**src/rtl/io_bridge_pkg.sv**
```systemverilog
// Shared constants for the memory-mapped I/O bridge: register offsets,
// STATUS bit positions and reset values.
package io_bridge_pkg;

  localparam logic [4:0] OFF_PORT_OUT  = 5'h00;
  localparam logic [4:0] OFF_PORT_IN   = 5'h04;
  localparam logic [4:0] OFF_IN_EDGE   = 5'h08;
  localparam logic [4:0] OFF_TIMER     = 5'h0C;
  localparam logic [4:0] OFF_TIMER_CMP = 5'h10;
  localparam logic [4:0] OFF_STATUS    = 5'h14;

  localparam int ST_MATCH  = 0;
  localparam int ST_IRQ_EN = 1;

  localparam logic [31:0] TIMER_CMP_RST = 32'hFFFF_FFFF;

  // Word-aligned offset inside the 32-byte window; byte lanes are ignored.
  function automatic logic [4:0] regOffset(input logic [31:0] addr);
    return {addr[4:2], 2'b00};
  endfunction

endpackage

```
**src/rtl/port_in_sync.sv**
```systemverilog
// Two-flop synchronizer for the external input port plus a history flop
// used to detect rising edges on the synchronized value.
module port_in_sync #(
  parameter int WIDTH = 8
) (
  input  logic             clk,
  input  logic             reset,
  input  logic [WIDTH-1:0] asyncIn,
  output logic [WIDTH-1:0] sync,
  output logic [WIDTH-1:0] rise
);

  logic [WIDTH-1:0] metaQ;
  logic [WIDTH-1:0] syncQ;
  logic [WIDTH-1:0] prevQ;

  always_ff @(posedge clk or negedge reset) begin
    if (!reset) begin
      metaQ <= '0;
      syncQ <= '0;
      prevQ <= '0;
    end else begin
      metaQ <= asyncIn;
      syncQ <= metaQ;
      prevQ <= syncQ;
    end
  end

  assign sync = syncQ;
  assign rise = syncQ & ~prevQ;

endmodule

```
**src/rtl/io_port_bridge.sv**
```systemverilog
// Memory-mapped I/O bridge on the single-cycle data bus: output port, synchronized
// input port with sticky edge flags, and a free-running timer with compare interrupt.
module io_port_bridge
  import io_bridge_pkg::*;
#(
  parameter logic [31:0] BASE_ADDR = 32'h1001_0000,
  parameter int          IN_WIDTH  = 8,
  parameter int          OUT_WIDTH = 32
) (
  input  logic                 clk,
  input  logic                 reset,
  input  logic [31:0]          Address,
  input  logic [31:0]          WriteData,
  input  logic                 MemWrite,
  input  logic                 MemRead,
  output logic [31:0]          ReadData,
  output logic                 Hit,
  input  logic [IN_WIDTH-1:0]  PortIn,
  output logic [OUT_WIDTH-1:0] PortOut,
  output logic                 Irq
);

  logic [OUT_WIDTH-1:0] portOutQ;
  logic [IN_WIDTH-1:0]  inEdgeQ;
  logic [31:0]          timerQ;
  logic [31:0]          timerCmpQ;
  logic                 matchQ;
  logic                 irqEnQ;
  logic                 irqQ;

  logic [IN_WIDTH-1:0]  inSync;
  logic [IN_WIDTH-1:0]  inRise;
  logic [4:0]           offset;
  logic                 wrEn;
  logic                 timerEq;
  logic [31:0]          rdWord;
  logic                 unusedAddrBits;

  port_in_sync #(.WIDTH(IN_WIDTH)) uSync (
    .clk     (clk),
    .reset   (reset),
    .asyncIn (PortIn),
    .sync    (inSync),
    .rise    (inRise)
  );

  assign Hit            = (Address[31:5] == BASE_ADDR[31:5]);
  assign offset         = regOffset(Address);
  assign wrEn           = MemWrite & Hit;
  assign timerEq        = (timerQ == timerCmpQ);
  assign unusedAddrBits = ^Address[1:0];

  always_ff @(posedge clk or negedge reset) begin
    if (!reset) begin
      portOutQ <= '0;
      timerCmpQ <= TIMER_CMP_RST;
    end else if (wrEn) begin
      if (offset == OFF_PORT_OUT)  portOutQ  <= WriteData[OUT_WIDTH-1:0];
      if (offset == OFF_TIMER_CMP) timerCmpQ <= WriteData;
    end
  end

  // A new edge wins over a W1C of the same bit in the same cycle.
  always_ff @(posedge clk or negedge reset) begin
    if (!reset) begin
      inEdgeQ <= '0;
    end else if (wrEn && offset == OFF_IN_EDGE) begin
      inEdgeQ <= (inEdgeQ & ~WriteData[IN_WIDTH-1:0]) | inRise;
    end else begin
      inEdgeQ <= inEdgeQ | inRise;
    end
  end

  always_ff @(posedge clk or negedge reset) begin
    if (!reset) begin
      timerQ <= '0;
    end else if (wrEn && offset == OFF_TIMER) begin
      timerQ <= WriteData;
    end else begin
      timerQ <= timerQ + 32'd1;
    end
  end

  // match compares the current TIMER, so it still sets on a cycle that reloads TIMER.
  always_ff @(posedge clk or negedge reset) begin
    if (!reset) begin
      matchQ <= 1'b0;
      irqEnQ <= 1'b0;
      irqQ   <= 1'b0;
    end else begin
      irqQ <= matchQ & irqEnQ;
      if (wrEn && offset == OFF_STATUS) begin
        matchQ <= (matchQ & ~WriteData[ST_MATCH]) | timerEq;
        irqEnQ <= WriteData[ST_IRQ_EN];
      end else begin
        matchQ <= matchQ | timerEq;
      end
    end
  end

  always_comb begin
    rdWord = '0;
    case (offset)
      OFF_PORT_OUT:  rdWord[OUT_WIDTH-1:0] = portOutQ;
      OFF_PORT_IN:   rdWord[IN_WIDTH-1:0]  = inSync;
      OFF_IN_EDGE:   rdWord[IN_WIDTH-1:0]  = inEdgeQ;
      OFF_TIMER:     rdWord                = timerQ;
      OFF_TIMER_CMP: rdWord                = timerCmpQ;
      OFF_STATUS: begin
        rdWord[ST_MATCH]  = matchQ;
        rdWord[ST_IRQ_EN] = irqEnQ;
      end
      default:       rdWord = '0;
    endcase
  end

  assign ReadData = (MemRead && Hit) ? rdWord : 32'h0;
  assign PortOut  = portOutQ;
  assign Irq      = irqQ;

endmodule

```
**config.mk**
```make
export PLATFORM = asap7
export DESIGN_NAME = io_port_bridge
export DESIGN_NICKNAME = d
export VERILOG_FILES = /design/src/rtl/io_bridge_pkg.sv /design/src/rtl/port_in_sync.sv /design/src/rtl/io_port_bridge.sv
export SDC_FILE = /design/constraint.sdc
export NUM_CORES = 1
export LEC_CHECK = 0
export ABC_AREA = 1
export BUFFER_PORTS_ARGS = -buffer_cell BUFx2_ASAP7_75t_R
export CAP_MARGIN = 20
export CORE_ASPECT_RATIO = 1.75
export CORE_MARGIN = 2
export CORE_UTILIZATION = 30
export CORNER = WC
export CTS_CLUSTER_SIZE = 10
export DETAILED_ROUTE_END_ITERATION = 8
export PLACE_DENSITY_LB_ADDON = 0.2
export SYNTH_ARGS = -nofsm -noshare
export SYNTH_HDL_FRONTEND = slang
export SYNTH_HIERARCHICAL = 1
export SYNTH_MINIMUM_KEEP_SIZE = 0
export SYNTH_SLANG_ARGS = --single-unit
```
**constraint.sdc**
```tcl
# times in ps, capacitances in fF
create_clock -name clk -period 450 [get_ports clk]
set_clock_uncertainty 10 [all_clocks]
set_input_delay 67.5 -clock clk [delete_from_list [all_inputs] [get_ports clk]]
set_output_delay 67.5 -clock clk [all_outputs]
set_load 1 [all_outputs]
```
==> impl_metrics.tcl, run 1 <==
set metrics [dict create \
    outcome "finished, violations left" \
    violated_checks "setup timing" \
    ctsLongestPathBuffers 2 \
    mostFrequentLayoutCells "BUFx2, DFFASRHQNx1, TIEHIx1, OAI21x1, INVx1" \
    synth.yosys.warnings 33 \
    hold_viol_final 0 \
    worstReg2RegStart "timerQ[4]$_DFF_PN0_" \
    dp_hpwl_mm 2.88 \
    p_leak_nw 2410 \
    period_share 1.03 \
    mostFrequentLayoutCell "BUFx2" \
    largest_net_degree_at_the_start_of_global_routing 33 \
    synthesis.area_um2 137 \
    grt_overflow 0 \
    antenna_cells_inserted 0 \
    worst_path_arrival_time_ps 387 \
    synth_area_leaders "DFFASRHQNx1, NAND3x1, OAI21x1" \
    core_area_um2 446 \
    finalInstanceArea_um2 186 \
    postSynth.topFlopCell "DFFASRHQNx1" \
    first_global_vias 9747 \
    setup_viol_count_final 4 \
    multi_input_gate_area_um2 74.3 \
    tritoncts "built" \
    clock_tree.root_cell "BUFx8" \
    io-pin-count 142 \
    post_route_cells_drive_above_1_share 0.444 \
    total_power_mw 0.679 \
    drcViolationCount 0 \
    synthesis.area_per_instance_um2 0.146 \
    drt-pass1-iter-count 4 \
    fin_crit_ps 464 \
    chipWidth_um 20.1 \
    ant_nets 0 \
    postSynth.asyncResetShare 1.00 \
    holdCritStartpoint "WriteData[11]" \
    pwr_density_cell_nw_per_um2 3660 \
    initial_core_utilization 0.306 \
    fmax_mhz 2150 \
    path_cells "OR4x1, AND4x1, AOI211x1, BUFx3" \
    fin_cells 1662 \
    numPlacedInstances 1484 \
    buf_inv_on_cp 1 \
    netlist_instances 933 \
    numCtsBuffers 17 \
    fin_nets 1519 \
    i_o_buffers 139 \
    area_growth_syn_to_layout_pct 36.0 \
    wirelength_mm 3.68 \
    vias_per_cell 6.04 \
    ys_ff_latch 131 \
    cp_slowest_stage_delay_ps 107 \
    slew_violations 0 \
    slew_worst_pin_ps 191 \
    worst_slack_ps -14.1 \
    critical-path-top-delay-family "flip-flops" \
    crit_start "timerCmpQ[7]$_DFFE_PN1P_" \
    placedInstanceArea_um2 163 \
    worst_hold_path_type "input pin to register" \
    worstSetupStartpointType "register" \
    row_count 103 \
    die_area_um2 649 \
    grt_pass1_wl_mm 5.51 \
    setup_cp_type "register to output pin" \
    setup_repair_after_global_routing_missed_its_margin "true" \
    max-cap-violations 0 \
    ys_seq_area_frac 0.363 \
    fill_count 2341 \
    fp.dieH_um 32.2 \
    post_drt_wl_per_cell_um 2.22 \
    via_count 10000 \
    gp_congestion 0.572 \
    all_layer_gr_usage 0.0686 \
    cts-htree-levels 4 \
    synth_top_cell_area_share 0.363 \
    cp_endpoint_kind "output pin" \
    clk-insertion-delay-late_ps 114 \
    power.ir.vdd_worst_mv 2.78 \
    post_synth_num_cell_types 36 \
    cp_data_required_time_ps 373 \
    synth.largest_area_cell "DFFASRHQNx1" \
    clkSinkCount 131 \
    max_slew_margin 0.402 \
    dr.first_iter.drc_count 130 \
    register_area_um2 49.7 \
    path_max_fanout 2 \
    cpMaxStageDelayCell "DFFASRHQNx1" \
    clkSlewWorstSetupHoldPaths_ps 18 \
]
[report_power, final]
part	internal, mW	switching, mW	total (mW)
sequential	0.223	0.00190	0.225
combinational	0.0377	0.0490	0.0885
clock	0.238	0.127	0.365
[flip-flops by register name (all words and copies together), names as in the netlist]
name         cells
PortOut         32
timerCmpQ       32
timerQ          32
inEdgeQ          8
uSync/metaQ      8
uSync/prevQ      8
uSync/sync       8
Irq              1
irqEnQ           1
matchQ           1
[through the flow]
stage / hold WS, ps / setup slack, ps / util / setup TNS [ps]
after CTS: 6.10 / -19.1 / 0.404 / -149
after global routing: 8.91 / -27.1 / 0.417 / -172
final: 9.46 / -14.1 / 0.417 / -28.1
after global placement: 60.1 / -18.3 / 0.366 / -336
after detailed placement: 60.2 / -20.1 / 0.366 / -365
after floorplan: 14.7 / 13.7 / - / 0
[final timing paths]
check / to / slack, ps / depth (start not counted)
worst min register to register: uSync/sync[6]$_DFF_PN0_ / 60 / 1
worst max register to register: timerQ[20]$_DFF_PN0_ / 13 / 8
max in group asynchronous: timerCmpQ[16]$_DFFE_PN1P_ / 261 / 4
worst max-delay path: ReadData[7] / -14 / 4
min in group asynchronous: PortOut[0]$_DFFE_PN0P_ / 21 / 4
worst min-delay path: timerQ[11]$_DFF_PN0_ / 9 / 4
[cells in the mapped netlist (all sizes together) (3+ instances only)]
cell	instances
OA21	21
NAND3	98
AOI211	3
DFFASRHQN	131
AND2	18
AOI22	15
AND3	19
NOR2	103
INV	147
AND4	11
AOI21	6
NAND2	89
XOR2	13
AO22	7
AO21	8
OR3	17
OR2	4
XNOR2	36
NOR3	7
BUF	48
OA211	5
OAI21	121
[per-layer routing]
layer	track usage	vias up	routed length (um)	share of wire
M1	-	3888	-	-
M2	0.130	5666	1290	0.35
M3	0.155	374	1970	0.54
M4	0.0226	110	263	0.071
M5	0.0238	0	160	0.043
M6	0	0	0	0
M7	0	-	0	0
[cells by family (layout without fill, tap and decap cells)]
| logic type | Yosys count | after routing | share of synthesized area |
|---|---|---|---|
| flops | 131 | 131 | 0.363 |
| xor+xnor | 49 | 49 | 0.0575 |
| simple gates | 368 | 369 | 0.316 |
| other cells | 2 | 131 | 0.000640 |
| compound gates | 188 | 188 | 0.162 |
| buf+inv | 195 | 588 | 0.101 |
[cell type report]
class / instances / area share
clock inverter: 6 / 0.00283
multi-input combinational: 606 / 0.400
timing repair buffer: 409 / 0.193
inverter: 147 / 0.0391
sequential: 131 / 0.267
tap: 206 / 0.0323
tie: 131 / 0.0308
clock buffer: 26 / 0.0346
[worst reg2reg max path, stage delays in order (launching register included)]
cell and delay (ps):
DFFASRHQNx1 85, BUFx2 33, BUFx2 26, NOR2x1 23, NAND2x2 29, NOR2x1 41
NAND3x1 75, XOR2x2 60, OAI21x1 17
[timing repair]
item | CTS | global route
setup endpoints to repair | 32 | 42
endpoints found under the hold margin | 138 | 0
setup buffers | 55 | 33
resized for setup | 80 | 89
gates cloned | 1 | 1
hold buffers | 59 | 0
pin swaps | 34 | 41
Note: power is estimated with default switching activity, not from simulation.
==> run 2: changes to the inputs <==
SKIP_CTS_REPAIR_TIMING = 1   (was default)
==> run 2 against run 1 <==
  * The run still ends with setup timing unresolved
  * Count of clock-buffer cells in the layout is the same
  * Combinational power down 4.7%
  * Via count fell by 1.2%
  * Largest power group unchanged
  * First-iteration DRC count decreased by 1.5%
  * Worst setup slack lost 1.6 ps
  * Routed wire length is 1.6% lower
  * Cell area decreased by 0.64%
  * Critical path depth stayed put
==> impl_metrics.tcl, run 2 (synthesis results as in run 1) <==
set metrics [dict create \
    fp.dieH_um 32.2 \
    mostFrequentLayoutCells "BUFx2, DFFASRHQNx1, TIEHIx1, OAI21x1, INVx1" \
    row_count 103 \
    m4_length_um 248 \
    worstSetupStartpointType "register" \
    reg2reg_setup_slack_ps 10 \
    worst_hold_slack_ps 10.2 \
    clk-insertion-delay-late_ps 113 \
    netSwitchingFraction 0.262 \
    clkSlewWorstSetupHoldPaths_ps 18 \
    worstReg2RegStart "timerQ[0]$_DFF_PN0_" \
    fmax_mhz 2150 \
    power_frac_seq 0.334 \
    all_layer_gr_usage 0.0662 \
    cp_endpoint_kind "output pin" \
    drt-pass1-iter-count 4 \
    drcViolationCount 0 \
    ff2ff_path_depth 8 \
    worst_slack_ps -15.7 \
    gp_congestion 0.572 \
    fin_crit_ps 466 \
    pwr-share-comb 0.125 \
    ant_nets 0 \
    endpoint "ReadData[7]" \
    chipWidth_um 20.1 \
    slew_worst_pin_ps 189 \
    hold_viol_final 0 \
    slew_violations 0 \
    die_area_um2 649 \
    path_cells "OR4x1, AND4x1, AOI211x1, BUFx3" \
    grt_overflow 0 \
    layout.core_utilization 0.414 \
    max_slew_margin 0.411 \
    initial_core_utilization 0.306 \
    ctsLongestPathBuffers 2 \
    pwr_density_cell_nw_per_um2 3660 \
    dr_wl_m3_mm 1.96 \
    outcome "finished, violations left" \
    setup_cp_type "register to output pin" \
    antenna_cells_inserted 0 \
    dp_hpwl_mm 2.88 \
    numPlacedInstances 1484 \
    power.ir.vdd_worst_mv 2.65 \
    max-cap-violations 0 \
    path_max_fanout 3 \
    period_share 1.03 \
    clock_tree.root_cell "BUFx8" \
    cts-htree-levels 4 \
    power.net_switching_mw 0.177 \
    mostFrequentLayoutCell "BUFx2" \
    tritoncts "built" \
    p_int_mw 0.496 \
    cp_data_required_time_ps 373 \
    total_power_mw 0.675 \
    p_leak_nw 2390 \
    fin_cells 1672 \
    routedLengthm2_mm 1.26 \
    worst_path_arrival_time_ps 388 \
    largest_net_degree_at_the_start_of_global_routing 33 \
    fill_count 2369 \
    fin_nets 1529 \
    setup_repair_after_global_routing_missed_its_margin "true" \
    core_area_um2 446 \
    post_route_cells_drive_above_1_share 0.441 \
    via_count 9917 \
    numCtsBuffers 17 \
    finalSetupTns_ps -38.5 \
    clock_power_share 0.541 \
    vias_per_cell 5.93 \
    r2r-end "timerQ[20]$_DFF_PN0_" \
    cpMaxStageDelayCell "DFFASRHQNx1" \
    wirelength_mm 3.62 \
    cp_slowest_stage_delay_ps 111 \
    io-pin-count 142 \
    area_growth_syn_to_layout_pct 35.1 \
    grt_pass1_wl_mm 5.30 \
    post_drt_wl_per_cell_um 2.17 \
    i_o_buffers 139 \
    violated_checks "setup timing" \
    clkSinkCount 131 \
    crit_start "timerCmpQ[7]$_DFFE_PN1P_" \
    first_global_vias 9127 \
    setup_viol_count_final 5 \
    worst_hold_path_type "input pin to register" \
    dr.first_iter.drc_count 128 \
]
==> run 2: per-stage QoR <==
step | setup slack, ps | instance area (um2)
6_report | -15.7 | 185
5_1_grt | -32.9 | 185
4_1_cts | -45.7 | 170
3_5_place_dp | -20.1 | 163
3_3_place_gp | -18.3 | 163
2_1_floorplan | 13.7 | 142
==> run 2: cell type report <==
type                            instances  area [um2]  share of cell area
Multi-Input combinational cell        605        73.7               0.399
Sequential cell                       131        49.7               0.269
Timing Repair Buffer                  420        35.4               0.192
Clock inverter                          6       0.525             0.00284
Tap cell                              206        6.01              0.0325
Inverter                              147        7.16              0.0388
Clock buffer                           26        6.43              0.0348
Tie cell                              131        5.73              0.0310
==> run 2: how the worst min path moves through the flow <==
stage	to	slack [ps]	cells past startpoint	start
finish	timerQ[11]$_DFF_PN0_	10	4	WriteData[11]
global route	timerQ[9]$_DFF_PN0_	10	4	WriteData[9]
CTS	uSync/metaQ[0]$_DFF_PN0_	-68	1	reset
global placement	uSync/metaQ[0]$_DFF_PN0_	60	1	reset
floorplan	timerCmpQ[0]$_DFFE_PN1P_	15	0	reset
detailed placement	uSync/metaQ[0]$_DFF_PN0_	60	1	reset
==> run 2: worst max-delay path, delay by kind of cell (launching register included) <==
family | cells | cell delay, ps
buf+inv | 1 | 36
compound gates | 1 | 24
simple gates | 2 | 103
flops | 1 | 111
==> run 2: routing by layer <==
layer,GRT usage,vias up,part of all wire
M1,-,3906,-
M2,0.128,5582,0.35
M3,0.146,325,0.54
M4,0.0214,104,0.068
M5,0.0255,0,0.041
M6,0,0,0
M7,0,-,0
==> run 2: power by group through the flow <==
stage | combinational, mW | clock (mW) | sequential, mW
2_1_floorplan | 0.0410 | 0 | 0.230
3_3_place_gp | 0.0736 | 0 | 0.230
3_5_place_dp | 0.0739 | 0 | 0.230
4_1_cts | 0.0740 | 0.370 | 0.226
5_1_grt | 0.0892 | 0.381 | 0.225
6_report | 0.0843 | 0.365 | 0.226
==> run 3: changes to the inputs <==
PLACE_DENSITY = 0.48   (was default)
PLACE_DENSITY_LB_ADDON = default   (was 0.2)
clock period = 430 ps   (was 450 ps; I/O delays follow)
==> run 3 against run 2 <==
  * The flow still finishes with violations (setup timing)
  * Die area stayed put
  * Core utilization is 0.27 points higher
  * Sequential share of layout area is 0.17 points lower
  * Total power is 5.7% higher
  * Cell area is 0.65% higher
  * Via count is 1.7% higher
  * Critical path type unchanged
  * Worst setup slack worse by 14 ps
  * Highest routed layer unchanged
  * Count of clock-buffer cells in the layout stayed put
  * Global-route usage is 0.12 points higher
  * Clock power is 6.6% higher
==> impl_metrics.tcl, run 3 (synthesis results as in run 1) <==
set metrics [dict create \
    outcome "finished, violations left" \
    violated_checks "setup timing" \
    cp_data_required_time_ps 356 \
    chipWidth_um 20.1 \
    m4_length_um 251 \
    via_count 10100 \
    clock_tree.root_cell "BUFx8" \
    core_area_um2 446 \
    mostFrequentLayoutCell "BUFx2" \
    pwr_density_cell_nw_per_um2 3840 \
    clkSinkCount 131 \
    fp.dieH_um 32.2 \
    path_max_fanout 2 \
    gp_congestion 0.562 \
    clk-insertion-delay-late_ps 115 \
    antenna_cells_inserted 0 \
    worst_path_most_repeated_cell "BUFx3" \
    post_route_cells_drive_above_1_share 0.447 \
    power.ir.vdd_worst_mv 3.10 \
    first_global_vias 9298 \
    drt-pass1-iter-count 3 \
    ant_nets 0 \
    setup_viol_count_final 33 \
    largest_net_degree_at_the_start_of_global_routing 37 \
    slew_worst_pin_ps 201 \
    reg2reg_setup_slack_ps -2 \
    worst_path_arrival_time_ps 385 \
    worstSetupStartpointType "register" \
    grt_pass1_wl_mm 5.39 \
    max-cap-violations 0 \
    row_count 103 \
    cp_endpoint_kind "output pin" \
    worst_hold_path_type "input pin to register" \
    dp_hpwl_mm 2.92 \
    fin_cells 1677 \
    holdPathStages 4 \
    tritoncts "built" \
    clkSlewWorstSetupHoldPaths_ps 18 \
    max_slew_margin 0.372 \
    period_share 1.07 \
    hold_viol_final 0 \
    r2r-end "timerQ[17]$_DFF_PN0_" \
    fin_crit_ps 460 \
    fmax_mhz 2180 \
    setup_cp_type "register to output pin" \
    ctsLongestPathBuffers 2 \
    cp_slowest_stage_delay_ps 91 \
    vias_per_cell 6.01 \
    fin_nets 1534 \
    cpMaxStageDelayCell "DFFASRHQNx1" \
    area_growth_syn_to_layout_pct 36.0 \
    wirelength_mm 3.72 \
    numCtsBuffers 17 \
    cts-htree-levels 4 \
    worstReg2RegStart "timerQ[9]$_DFF_PN0_" \
    worst_slack_ps -29.6 \
    p_leak_nw 2410 \
    all_layer_gr_usage 0.0674 \
    finalInstanceArea_um2 186 \
    hold-path-endpoint "timerQ[9]$_DFF_PN0_" \
    dr.first_iter.drc_count 141 \
    dr_wl_m3_mm 2.05 \
    slew_violations 0 \
    path_cells "BUFx3, INVx3, NAND2x1, AND4x1, AOI211x1, BUFx3" \
    crit_start "timerQ[7]$_DFF_PN0_" \
    numPlacedInstances 1491 \
    ff2ff_path_depth 8 \
    mostFrequentLayoutCells "BUFx2, DFFASRHQNx1, TIEHIx1, OAI21x1, INVx1" \
    routedLengthm2_mm 1.26 \
    io-pin-count 142 \
    initial_core_utilization 0.306 \
    i_o_buffers 139 \
    holdCritStartpoint "WriteData[9]" \
    grt_overflow 0 \
    setup_repair_after_global_routing_missed_its_margin "true" \
    placedInstanceArea_um2 164 \
    die_area_um2 649 \
    post_drt_wl_per_cell_um 2.22 \
    drcViolationCount 0 \
]
[run 3: changes by cell type in the layout (fill, tap and decap cells not counted), moves of 2 or more]
cell	delta
NAND3x2	+2
BUFx8	+3
AND2x4	+2
BUFx2	-7
AO22x1	+2
INVx2	+4
NAND3x1	-2
AO22x2	-2
AND2x2	-2
INVx1	-5
BUFx3	+16
BUFx12f	+2
BUFx6f	-5
BUFx4f	-4
[run 3: worst max-delay path, delay by kind of cell, from the launching register on]
family	cells	cell delay, ps
AO/OA/AOI/OAI	1	27
buffers and inverters	3	86
flip-flops	1	91
AND/OR/NAND/NOR	2	66
[run 3: area by class of cell]
cell class                      count  area (um2)
Multi-Input combinational cell    605        74.1
Tie cell                          131        5.73
Sequential cell                   131        49.7
Timing Repair Buffer              425        36.0
Tap cell                          206        6.01
Clock buffer                       26        6.60
Fill cell                        2382         260
Clock inverter                      6       0.510
Inverter                          147        7.28
[run 3: how the worst max path moves through the flow]
stage / endpoint / slack [ps] / cells after the start
6_report: ReadData[7] / -30 / 6
5_1_grt: ReadData[7] / -50 / 6
4_1_cts: ReadData[6] / -66 / 6
3_5_place_dp: ReadData[10] / -40 / 9
3_3_place_gp: ReadData[10] / -35 / 9
2_1_floorplan: timerQ[22]$_DFF_PN0_ / 0.5 / 7
[run 3: routing by layer]
metal	track usage	vias up	share of wire
M1	-	3914	-
M5	0.0229	0	0.043
M2	0.129	5709	0.34
M3	0.152	357	0.55
M4	0.0218	103	0.067
M6	0	0	0
M7	0	-	0
[run 3: power by group]
group	switching (mW)	internal, mW
Sequential	0.00199	0.234
Clock	0.133	0.256
Combinational	0.0503	0.0362
Total	0.185	0.526
[run 3: stage by stage]
stage / power, mW / setup TNS [ps] / hold slack [ps] / worst slack [ps] / util
after floorplan: 0.283 / 0 / 11.7 / 0.514 / -
after global placement: 0.317 / -1872 / 60.3 / -34.7 / 0.367
after detailed placement: 0.317 / -2242 / 60.8 / -39.6 / 0.367
after CTS: 0.708 / -1387 / -65.0 / -65.7 / 0.383
after global routing: 0.735 / -1166 / 2.83 / -50.2 / 0.417
final: 0.714 / -552 / 6.74 / -29.6 / 0.417
